### src/rtl/sum_tx_sequencer.sv
// Two-operand adder with debounced pushbuttons; on a send press the sum is sent to a UART as ASCII digits.
// Optional macro SUM_TX_CRLF_EN appends CR LF to the message (4 bytes instead of 2).

module sum_tx_debounce #(
  parameter int DEBOUNCE_CYCLES = 250000
) (
  input  logic clk,
  input  logic reset_n,
  input  logic i_btn_n,
  output logic o_press
);
  localparam int CW = (DEBOUNCE_CYCLES < 2) ? 1 : $clog2(DEBOUNCE_CYCLES + 1);

  logic [1:0]    r_sync;
  logic          r_level;
  logic [CW-1:0] r_cnt;
  logic          w_flip;

  // The level flips on the DEBOUNCE_CYCLES-th consecutive sample that disagrees with it.
  assign w_flip  = (r_sync[1] != r_level) && (r_cnt == CW'(DEBOUNCE_CYCLES - 1));
  assign o_press = w_flip && r_level;

  always_ff @(posedge clk or negedge reset_n) begin
    if (!reset_n) begin
      r_sync  <= 2'b11;
      r_level <= 1'b1;
      r_cnt   <= '0;
    end else begin
      r_sync <= {r_sync[0], i_btn_n};
      if (r_sync[1] == r_level) begin
        r_cnt <= '0;
      end else if (w_flip) begin
        r_cnt   <= '0;
        r_level <= ~r_level;
      end else begin
        r_cnt <= r_cnt + 1'b1;
      end
    end
  end
endmodule

module sum_tx_sequencer #(
  parameter int DEBOUNCE_CYCLES = 250000
) (
  input  logic       clk,
  input  logic       reset_n,
  input  logic       save_a_n,
  input  logic       save_b_n,
  input  logic       send_n,
  input  logic [3:0] data_input,
  input  logic       tx_busy,
  output logic [3:0] a,
  output logic [3:0] b,
  output logic [4:0] sum,
  output logic [7:0] tx_data,
  output logic       tx_start,
  output logic       busy
);
  localparam int NBTN = 3;
`ifdef SUM_TX_CRLF_EN
  localparam logic [1:0] LAST_IDX = 2'd3;
`else
  localparam logic [1:0] LAST_IDX = 2'd1;
`endif

  typedef enum logic [2:0] {
    IDLE      = 3'd0,
    LOAD      = 3'd1,
    SEND      = 3'd2,
    WAIT_ACK  = 3'd3,
    WAIT_DONE = 3'd4
  } state_t;

  logic [NBTN-1:0] w_btn_n;
  logic [NBTN-1:0] w_press;

  assign w_btn_n = {send_n, save_b_n, save_a_n};

  generate
    for (genvar g = 0; g < NBTN; g++) begin : g_btn
      sum_tx_debounce #(.DEBOUNCE_CYCLES(DEBOUNCE_CYCLES)) u_db (
        .clk     (clk),
        .reset_n (reset_n),
        .i_btn_n (w_btn_n[g]),
        .o_press (w_press[g])
      );
    end
  endgenerate

  logic [3:0] r_a, r_b;
  logic [4:0] r_sum;

  // Operand loads are independent of the FSM so saves work mid-transmission.
  always_ff @(posedge clk or negedge reset_n) begin
    if (!reset_n) begin
      r_a   <= '0;
      r_b   <= '0;
      r_sum <= '0;
    end else begin
      if (w_press[0]) r_a <= data_input;
      if (w_press[1]) r_b <= data_input;
      r_sum <= {1'b0, r_a} + {1'b0, r_b};
    end
  end

  state_t     r_state, w_state_nxt;
  logic [1:0] r_idx, w_idx_nxt;
  logic [4:0] r_snap, w_snap_nxt;
  logic [7:0] r_tx_data, w_tx_data_nxt;
  logic       r_tx_start, w_tx_start_nxt;
  logic [3:0] w_tens;
  logic [4:0] w_ones;
  logic [7:0] w_cur_byte;

  // Snapshot is at most 30, so the tens digit is a 3-way compare instead of a divider.
  always_comb begin
    w_tens = 4'd0;
    if (r_snap >= 5'd30)      w_tens = 4'd3;
    else if (r_snap >= 5'd20) w_tens = 4'd2;
    else if (r_snap >= 5'd10) w_tens = 4'd1;
    w_ones = r_snap - (5'(w_tens) * 5'd10);
  end

  always_comb begin
    w_cur_byte = 8'h30 + {4'h0, w_tens};
    case (r_idx)
      2'd0:    w_cur_byte = 8'h30 + {4'h0, w_tens};
      2'd1:    w_cur_byte = 8'h30 + {3'b000, w_ones};
      2'd2:    w_cur_byte = 8'h0D;
      default: w_cur_byte = 8'h0A;
    endcase
  end

  always_comb begin
    w_state_nxt    = r_state;
    w_idx_nxt      = r_idx;
    w_snap_nxt     = r_snap;
    w_tx_data_nxt  = r_tx_data;
    w_tx_start_nxt = 1'b0;
    case (r_state)
      IDLE: begin
        if (w_press[2]) w_state_nxt = LOAD;
      end
      LOAD: begin
        w_snap_nxt  = r_sum;
        w_idx_nxt   = 2'd0;
        w_state_nxt = SEND;
      end
      SEND: begin
        if (!tx_busy) begin
          w_tx_start_nxt = 1'b1;
          w_tx_data_nxt  = w_cur_byte;
          w_state_nxt    = WAIT_ACK;
        end
      end
      WAIT_ACK: begin
        if (tx_busy) w_state_nxt = WAIT_DONE;
      end
      WAIT_DONE: begin
        if (!tx_busy) begin
          if (r_idx == LAST_IDX) begin
            w_state_nxt = IDLE;
          end else begin
            w_idx_nxt   = r_idx + 2'd1;
            w_state_nxt = SEND;
          end
        end
      end
      default: w_state_nxt = IDLE;
    endcase
  end

  always_ff @(posedge clk or negedge reset_n) begin
    if (!reset_n) begin
      r_state    <= IDLE;
      r_idx      <= '0;
      r_snap     <= '0;
      r_tx_data  <= '0;
      r_tx_start <= 1'b0;
    end else begin
      r_state    <= w_state_nxt;
      r_idx      <= w_idx_nxt;
      r_snap     <= w_snap_nxt;
      r_tx_data  <= w_tx_data_nxt;
      r_tx_start <= w_tx_start_nxt;
    end
  end

  assign a        = r_a;
  assign b        = r_b;
  assign sum      = r_sum;
  assign tx_data  = r_tx_data;
  assign tx_start = r_tx_start;
  assign busy     = (r_state != IDLE);
endmodule

### config.mk
export PLATFORM = asap7
export DESIGN_NAME = sum_tx_sequencer
export DESIGN_NICKNAME = d
export VERILOG_FILES = /design/src/rtl/sum_tx_sequencer.sv
export SDC_FILE = /design/constraint.sdc
export NUM_CORES = 1
export LEC_CHECK = 0
export BUFFER_PORTS_ARGS = -buffer_cell BUFx4_ASAP7_75t_R
export CORE_MARGIN = 1.2
export CORE_UTILIZATION = 55
export CORNER = TC
export DETAILED_ROUTE_END_ITERATION = 8
export PLACE_DENSITY = 0.88
export RECOVER_POWER = 100
export SYNTH_ARGS = -nofsm -noshare
export SYNTH_HDL_FRONTEND = slang
export SYNTH_SLANG_ARGS = --single-unit
export TNS_END_PERCENT = 30
### constraint.sdc
# times in ps, capacitances in fF
create_clock -name clk -period 330 [get_ports clk]
set_input_delay 66 -clock clk [delete_from_list [all_inputs] [get_ports clk]]
set_output_delay 66 -clock clk [all_outputs]
set_load 0.5 [all_outputs]
==> results of run 1 <==
-- stage by stage --
step	setup WS, ps	area [sq um]	hold WS (ps)
3_5_place_dp	18.95	74.66	47.36
4_1_cts	12.63	76.18	2.673
2_1_floorplan	2.405	68.51	39.33
5_1_grt	4.412	76.15	0.7809
3_3_place_gp	25.75	74.66	46.69
6_report	10.51	76.15	5.084
-- power by group through the flow --
stage / sequential (mW) / combinational, mW / clock (mW)
after floorplan: 0.206 / 0.0192 / 0
after global placement: 0.205 / 0.0340 / 0
after detailed placement: 0.205 / 0.0342 / 0
after CTS: 0.198 / 0.0343 / 0.180
after global routing: 0.198 / 0.0370 / 0.189
final: 0.198 / 0.0343 / 0.178
-- worst paths after layout --
kind                                                     end  slack (ps)  depth (start not counted)
max in group asynchronous              r_snap[1]$_DFFE_PN0P_         168                          2
min                        g_btn[2].u_db.r_sync[0]$_DFF_PN1_           5                          1
max                        g_btn[0].u_db.r_cnt[14]$_DFF_PN0_          11                          6
max reg2reg                g_btn[0].u_db.r_cnt[14]$_DFF_PN0_          11                          6
min reg2reg                g_btn[1].u_db.r_sync[1]$_DFF_PN1_          46                          1
min in group asynchronous  g_btn[2].u_db.r_cnt[14]$_DFF_PN0_          35                          1
-- synth_stat cells, types with 8 or more instances --
cell type | number | area, sq um
BUFx2 | 8 | 0.5832
OA211x2 | 9 | 1.050
NAND2x1 | 49 | 4.287
XOR2x2 | 14 | 2.245
OR5x1 | 12 | 1.400
AND2x2 | 18 | 1.575
OR2x2 | 19 | 1.662
DFFASRHQNx1 | 92 | 34.88
OR4x1 | 14 | 1.429
AND3x1 | 44 | 3.849
INVx1 | 53 | 2.318
OAI21x1 | 10 | 1.166
OA21x2 | 17 | 1.735
OR3x1 | 20 | 1.750
-- registers in the layout, indices dropped and copies added (netlist names) --
signal / cells
r_idx: 2
g_btn.u_db.r_sync: 6
r_state: 3
b: 4
sum: 5
g_btn.u_db.r_level: 3
tx_data: 5
g_btn.u_db.r_cnt: 54
r_snap: 5
a: 4
tx_start: 1
-- cell families after synthesis --
kind of cell	synth area share (%)
adder cells (fa/ha/maj)	1.153
other	0.1357
XOR/XNOR	4.499
flip-flops	54.08
buffers and inverters	4.499
AND/OR/NAND/NOR	26.97
AO/OA/AOI/OAI	8.659
-- metal layers --
metal  global-route usage, %  vias to the layer above  share of wire (%)
M7                         0                        -                  0
M6                         0                        0                  0
M5                     1.628                        0                1.6
M4                     2.497                       29                9.8
M3                     16.56                      246                 55
M2                     16.36                     2374                 34
M1                         -                     1589                  -
-- area by class of cell --
type / count / area, sq um
fillers: 555 / 37.00
flip-flops and latches: 92 / 34.88
multi-input cells: 261 / 26.62
repair buffers: 48 / 4.432
tie cells: 94 / 4.112
inverters: 53 / 2.318
well taps: 78 / 2.274
clock buffers: 11 / 1.064
clock inverters: 5 / 0.4520
-- cells in the final DEF, fill, tap and decap left out, types with 6 or more instances in the layout --
| cell type | count |
|---|---|
| OAI21x1 | 10 |
| XOR2x2 | 14 |
| BUFx4 | 38 |
| OR5x1 | 12 |
| OR3x1 | 20 |
| OR2x2 | 19 |
| DFFASRHQNx1 | 92 |
| INVx1 | 53 |
| OR4x1 | 14 |
| OA21x2 | 17 |
| TIEHIx1 | 92 |
| AND4x1 | 7 |
| BUFx2 | 15 |
| NAND2x1 | 49 |
| OA211x2 | 9 |
| BUFx3 | 6 |
| AND3x1 | 44 |
| AND2x2 | 18 |
==> results.ini, run 1 <==
[critical_path]
slowest_stage = DFFASRHQNx1
arrival_ps = 367
max_stage_delay_ps = 84
crit_required_ps = 378
crit_path_cell_trace = OR5x1 -> OR5x1 -> BUFx2 -> OR3x1 -> NAND2x1 -> AND3x1
cp_max_fo = 6
end_kind = flip-flop
cp-start-kind = flip-flop
critPathKind = reg -> reg
crit_path_start = g_btn[0].u_db.r_cnt[0]$_DFF_PN0_
regToRegStartpoint = g_btn[0].u_db.r_cnt[0]$_DFF_PN0_
cpLargestDelayFamily = simple AND/OR/NAND/NOR gates
cp_common_cell = OR5x1
crit_buf_inv = 1

[pwr]
p_comb_share_pct = 8.4
ir_worst_vdd_mv = 3.464
p_sw_share_pct = 34.20
pwr_density_cell_nw_per_um2 = 5388
power_frac_clock_pct = 43.3
leakage_nw = 55.43
power_switching_mw = 0.1403
total_power_mw = 0.4103
internal_power_mw = 0.2699
p_seq_share_pct = 48.3

[cells_and_area]
finalNetCount = 572
diodes = 0
areaGrowthSynthToFinish_pct = 18.09
drive_gt1_share_pct = 26.06
final_util_pct = 67.30
fin_cells = 642

[timing]
hold_viol = 0
drv_slew = 0
tns_ps = 0
max_slew_margin_pct = 22.75
fin_skew_ps = 5.266
rsz0062_at_grt = no
worst_pin_slew_ps = 247.2
period_share_pct = 96.81
timing.fmax_mhz = 3130
post-route-min-period_ps = 319.5
setup_viol = 0

[clocking]
max-clock-path-buffers = 2
clkLatencyLatePin_ps = 66
cts_hold_buffers = 0
clock-root-buffer = BUFx4
cts_max_level = 3
cts_resized = 0
cts_tree = done
numCtsBuffers = 9
post-cts-setup-buffers = 0
clock_sinks = 92
clkSlewWorstSetupHoldPaths_ps = 29

[grt]
grt-ovfl-total = 0
track_usage_pct = 7.603
grt_pass1_wl_um = 1809
grt_max_degree = 51
grt_pass1_vias = 4031

[yosys]
async_reset_ff_share_pct = 100.0
synth-main-ff-cell = DFFASRHQNx1
ys_seq_area_share_pct = 54.08
synth.avg_cell_area_sq_um = 0.1550
netlist_instances = 416
synth.distinct_cells = 31
synth_warnings = 1
synth_area_sq_um = 64.49
yosys_register_bits = 92

[floorplan]
dieWidth_um = 13.23
initial_utilization_pct = 56.99
die-area_sq_um = 175.0
row_count = 39
core_area_sq_um = 113.2
die_h_um = 13.23
ioPinCount = 33

[hold_path]
hold_start = send_n
hold_path_class = in -> reg

[route]
viasPerCell = 6.601
drt_iter0_markers = 127
num_vias = 4238
wl_per_cell_um = 1.636
wl_m4_um = 103
wirelength_m2_um = 354
drcViolationCount = 0
route.m3.wl_um = 575
wl_um = 1050
drtPass1Iterations = 4
final_antenna_net_count = 0

[placed_design]
port_buffers = 30
gp_congestion = 0.5233
hpwlAfterDp_um = 798.1
dp.cells = 624

[flow_run]
max_cap_violations = 0

[run_status]
outcome = completed

Note: power is estimated with default switching activity, not from simulation.
==> run 2, diff against run 1 <==
Settings changed: MAX_ROUTING_LAYER set to M5.
==> run 2 against run 1 <==
Effect of this change: hold slack worse by 0.93 ps; first-iteration DRC count down 13%; sequential cell count unchanged; design area down 0.15%; clock-buffer cell count down 1; via count down 0.47%; sequential share of layout area up 0.070 points; sequential power about the same; utilization down 0.10 points; critical endpoint is now a[0]$_DFFE_PN0P_; largest cell class unchanged; largest power group unchanged.
==> results.ini, run 2 (same netlist as run 1, synthesis figures left out) <==
[clocking]
numCtsBuffers = 9
cts_tree = done
clock-root-buffer = BUFx4
clock_sinks = 92
post-cts-setup-buffers = 0
cts_max_level = 3
clkLatencyLatePin_ps = 65
max-clock-path-buffers = 2
cts_resized = 0
clkSlewWorstSetupHoldPaths_ps = 29
cts_hold_buffers = 0

[cells_and_area]
regMostFlops = g_btn.u_db.r_cnt
diodes = 0
finalNetCount = 570
areaGrowthSynthToFinish_pct = 17.91
fillers = 566
fin_cells = 639
largest_reg_flops = 54
drive_gt1_share_pct = 25.67
layout_common_cells = 92 x DFFASRHQNx1, 92 x TIEHIx1, 53 x INVx1
reg.largest.list = g_btn.u_db.r_cnt x54, g_btn.u_db.r_sync x6

[pwr]
p_seq_share_pct = 48.0
leakage_nw = 55.39
p_sw_share_pct = 33.79
internal_power_mw = 0.2736
power_switching_mw = 0.1397
pwr_density_cell_nw_per_um2 = 5436
ir_worst_vdd_mv = 3.065
p_comb_share_pct = 8.3
power_frac_clock_pct = 43.7

[flow_run]
max_cap_violations = 0

[timing]
fin_skew_ps = 5.059
tns_ps = 0
max_slew_margin_pct = 22.50
drv_slew = 0
setup_viol = 0
worst_pin_slew_ps = 248.0
hold_viol = 0
post-route-min-period_ps = 321.5
rsz0062_at_grt = no
timing.fmax_mhz = 3111
period_share_pct = 97.42

[route]
drt_iter0_markers = 110
final_antenna_net_count = 0
num_vias = 4218
drcViolationCount = 0
drtPass1Iterations = 3
viasPerCell = 6.601
wl_um = 1096
wl_per_cell_um = 1.715

[placed_design]
hpwlAfterDp_um = 825.4
port_buffers = 30
gp_congestion = 0.5644
dp.cells = 624

[critical_path]
slowest_stage = DFFASRHQNx1
cp_common_cell = OR4x1
critPathKind = reg -> reg
cp-start-kind = flip-flop
arrival_ps = 368
cp_max_fo = 8
end_kind = flip-flop
crit_path_cell_trace = OR4x1 -> OR5x1 -> OR4x1 -> NAND2x1 -> OA21x2
max_stage_delay_ps = 85
crit_required_ps = 377

[floorplan]
core_area_sq_um = 113.2
die_h_um = 13.23
die-area_sq_um = 175.0
dieWidth_um = 13.23
initial_utilization_pct = 56.99
ioPinCount = 33
row_count = 39

[grt]
grt_pass1_wl_um = 1872
grt-ovfl-total = 0
track_usage_pct = 10.28
grt_pass1_vias = 4085
grt_max_degree = 51

[run_status]
outcome = completed

[hold_path]
hold_path_class = in -> reg

## run 2: changes by cell type in the layout (fill, tap and decap cells not counted), sizes merged
cell	before	now
BUF	59	56
## run 2: power by group through the flow
| stage | Sequential (mW) | Combinational (mW) | Clock (mW) |
|---|---|---|---|
| after detailed placement | 0.205 | 0.0343 | 0 |
| final | 0.198 | 0.0343 | 0.181 |
| after global routing | 0.199 | 0.0368 | 0.192 |
| after floorplan | 0.206 | 0.0192 | 0 |
| after global placement | 0.205 | 0.0340 | 0 |
| after CTS | 0.198 | 0.0346 | 0.183 |
## run 2: cell type report
| cell class | count | area, sq um | share of cell area (%) |
|---|---|---|---|
| clock inverters | 5 | 0.4520 | 0.5944 |
| clock buffers | 10 | 1.094 | 1.438 |
| flip-flops and latches | 92 | 34.88 | 45.87 |
| repair buffers | 46 | 4.287 | 5.638 |
| inverters | 53 | 2.318 | 3.049 |
| tie cells | 94 | 4.112 | 5.407 |
| multi-input cells | 261 | 26.62 | 35.01 |
| well taps | 78 | 2.274 | 2.991 |
## run 2: worst max-delay path, delay by kind of cell (launching register included)
family,cells,cell delay (ps)
and+or+nand+nor,4,192
DFF,1,85
AOI/OAI and AO/OA,1,24
## run 2: final timing paths
path	end	from	depth (start not counted)	slack (ps)
max	a[0]$_DFFE_PN0P_	g_btn[0].u_db.r_cnt[0]$_DFF_PN0_	5	9
max reg2reg	a[0]$_DFFE_PN0P_	g_btn[0].u_db.r_cnt[0]$_DFF_PN0_	5	9
min	g_btn[0].u_db.r_sync[0]$_DFF_PN1_	save_a_n	1	4
max in group asynchronous	g_btn[1].u_db.r_cnt[5]$_DFF_PN0_	reset_n	2	164
min reg2reg	g_btn[0].u_db.r_sync[1]$_DFF_PN1_	g_btn[0].u_db.r_sync[0]$_DFF_PN1_	1	46
min in group asynchronous	g_btn[2].u_db.r_cnt[14]$_DFF_PN0_	reset_n	1	34
## run 2: metrics by stage
stage | worst slack (ps) | hold WS [ps] | util, % | power (mW) | cell area, sq um
6_report | 8.520 | 4.152 | 67.19 | 0.4134 | 76.03
2_1_floorplan | 2.405 | 39.33 | - | 0.2247 | 68.51
4_1_cts | 12.22 | 4.011 | 67.35 | 0.4161 | 76.21
5_1_grt | 2.020 | 0.9051 | 67.19 | 0.4276 | 76.03
3_5_place_dp | 20.29 | 47.88 | 65.98 | 0.2393 | 74.66
3_3_place_gp | 25.39 | 46.71 | 65.98 | 0.2387 | 74.66
## run 2: layer usage
| layer | routed length [um] | vias to the layer above | global-route usage (%) |
|---|---|---|---|
| M7 | 0 | - | - |
| M4 | 92 | 23 | 1.739 |
| M3 | 599 | 238 | 17.30 |
| M1 | - | 1584 | - |
| M5 | 24 | 0 | 2.293 |
| M2 | 380 | 2373 | 17.02 |
| M6 | 0 | 0 | - |
==> run 3, diff against run 2 <==
Clock period 330 ps to 261 ps, I/O delays scaled along.
==> run 3 against run 2 <==
Effect of this change: combinational power up 44%; highest routed layer unchanged; fmax up 5.8%; die area unchanged; global-route usage up 1.1 points; the flow now finishes with violations (negative setup slack); via count up 7.6%; clock-buffer cell count up 1; critical path type unchanged.
==> results.ini, run 3 (same netlist as run 1, synthesis figures left out) <==
[run_status]
outcome = finished with violations
violations = negative setup slack

[hold_path]
worstHoldEndpoint = g_btn[1].u_db.r_sync[0]$_DFF_PN1_
hold_path_class = in -> reg
whs_path_depth = 2
hold_start = save_b_n

[critical_path]
end_kind = flip-flop
rrSetupSlack_ps = -43
crit_path_cell_trace = OR5x1 -> OR5x1 -> OR5x1 -> XOR2x2 -> AND2x2
slowest_stage = DFFASRHQNx1
cp_common_cell = OR5x1
worstReg2RegEnd = g_btn[1].u_db.r_cnt[15]$_DFF_PN0_
cp-start-kind = flip-flop
cp_max_fo = 5
arrival_ps = 356
crit_required_ps = 313
r2r_cells = 5
critPathKind = reg -> reg
max_stage_delay_ps = 64
regToRegStartpoint = g_btn[1].u_db.r_cnt[1]$_DFF_PN0_

[cells_and_area]
finalNetCount = 634
areaGrowthSynthToFinish_pct = 26.93
reg.largest.list = g_btn.u_db.r_cnt x54, g_btn.u_db.r_sync x6
final_util_pct = 72.34
diodes = 0
stdcell_area_sq_um = 81.85
regMostFlops = g_btn.u_db.r_cnt
drive_gt1_share_pct = 33.87
largest_reg_flops = 54
fin_cells = 704
layout_common_cells = 92 x DFFASRHQNx1, 92 x TIEHIx1, 66 x BUFx3

[timing]
worst_pin_slew_ps = 216.2
timing.fmax_mhz = 3292
max_slew_margin_pct = 32.45
fin_skew_ps = 4.837
post-route-min-period_ps = 303.8
rsz0062_at_grt = yes
setup_viol = 33
layout_setup_ws_ps = -42.77
period_share_pct = 116.4
tns_ps = -632.8
holdWs_ps = 7.367
drv_slew = 0
hold_viol = 0

[placed_design]
hpwlAfterDp_um = 913
dp_slack_ps = -41.49
gp_congestion = 0.5816
dp.cells = 680
dpl_cell_area_sq_um = 79.62
port_buffers = 30

[route]
drt_iter0_markers = 98
num_vias = 4540
drtPass1Iterations = 3
wl_per_cell_um = 1.676
viasPerCell = 6.449
wl_um = 1180
drcViolationCount = 0
final_antenna_net_count = 0

[clocking]
cts_tree = done
numCtsBuffers = 9
clock-root-buffer = BUFx4
cts_max_level = 3
clkLatencyLatePin_ps = 66
clkSlewWorstSetupHoldPaths_ps = 28
max-clock-path-buffers = 2
clock_sinks = 92

[grt]
grt-ovfl-total = 0
grt_max_degree = 45
grt_pass1_vias = 4413
grt_pass1_wl_um = 2038
track_usage_pct = 11.33

[floorplan]
initial_utilization_pct = 56.99
ioPinCount = 33
dieWidth_um = 13.23
die_h_um = 13.23
core_area_sq_um = 113.2
row_count = 39
die-area_sq_um = 175.0

[flow_run]
max_cap_violations = 0

[pwr]
leakage_nw = 67.87
total_power_mw = 0.5317
pwr_density_cell_nw_per_um2 = 6496
ir_worst_vdd_mv = 3.717

-- run 3: cell count changes in the layout (fill, tap and decap cells not counted), sizes merged --
cell  delta
BUF     +65
-- run 3: area by class of cell --
cell class,count,area (sq um)
flip-flops and latches,92,34.88
fillers,515,31.30
inverters,53,2.318
clock inverters,5,0.4374
tie cells,94,4.112
multi-input cells,261,26.83
clock buffers,11,1.166
well taps,78,2.274
repair buffers,110,9.842
-- run 3: critical path, delay by kind of cell, from the launching register on --
kind	cells	cell delay (ps)
AND/OR/NAND/NOR	4	188
flip-flops	1	64
XOR/XNOR	1	38
-- run 3: worst max-delay path by stage --
stage / endpoint / start / cells past startpoint / slack (ps)
after global placement: g_btn[1].u_db.r_cnt[15]$_DFF_PN0_ / g_btn[1].u_db.r_cnt[2]$_DFF_PN0_ / 5 / -37
after global routing: g_btn[1].u_db.r_cnt[15]$_DFF_PN0_ / g_btn[1].u_db.r_cnt[1]$_DFF_PN0_ / 5 / -50
final: g_btn[1].u_db.r_cnt[15]$_DFF_PN0_ / g_btn[1].u_db.r_cnt[1]$_DFF_PN0_ / 5 / -43
after CTS: g_btn[1].u_db.r_cnt[15]$_DFF_PN0_ / g_btn[1].u_db.r_cnt[1]$_DFF_PN0_ / 5 / -43
after floorplan: g_btn[0].u_db.r_cnt[15]$_DFF_PN0_ / g_btn[0].u_db.r_cnt[0]$_DFF_PN0_ / 5 / -67
after detailed placement: g_btn[1].u_db.r_cnt[15]$_DFF_PN0_ / g_btn[1].u_db.r_cnt[2]$_DFF_PN0_ / 5 / -41
-- run 3: timing repair --
item                                   in CTS  in global routing
setup endpoints to repair                  33                 40
resized for setup                           7                  0
endpoints found under the hold margin       3                  3
pin swaps                                  33                  8
setup buffers                               4                  0
hold buffers                                3                  1
-- run 3: routing by layer --
layer | global-route usage [%] | wire length (um)
M7 | - | 0
M6 | - | 0
M5 | 2.018 | 22
M4 | 2.541 | 109
M3 | 19.11 | 644
M2 | 18.59 | 403
-- run 3: where the power goes --
group | leakage [nW] | switching (mW) | total [mW] | internal, mW
clock network | 1.89 | 0.144 | 0.233 | 0.0887
registers | 13.5 | 0.00309 | 0.249 | 0.246
logic | 52.5 | 0.0308 | 0.0493 | 0.0184
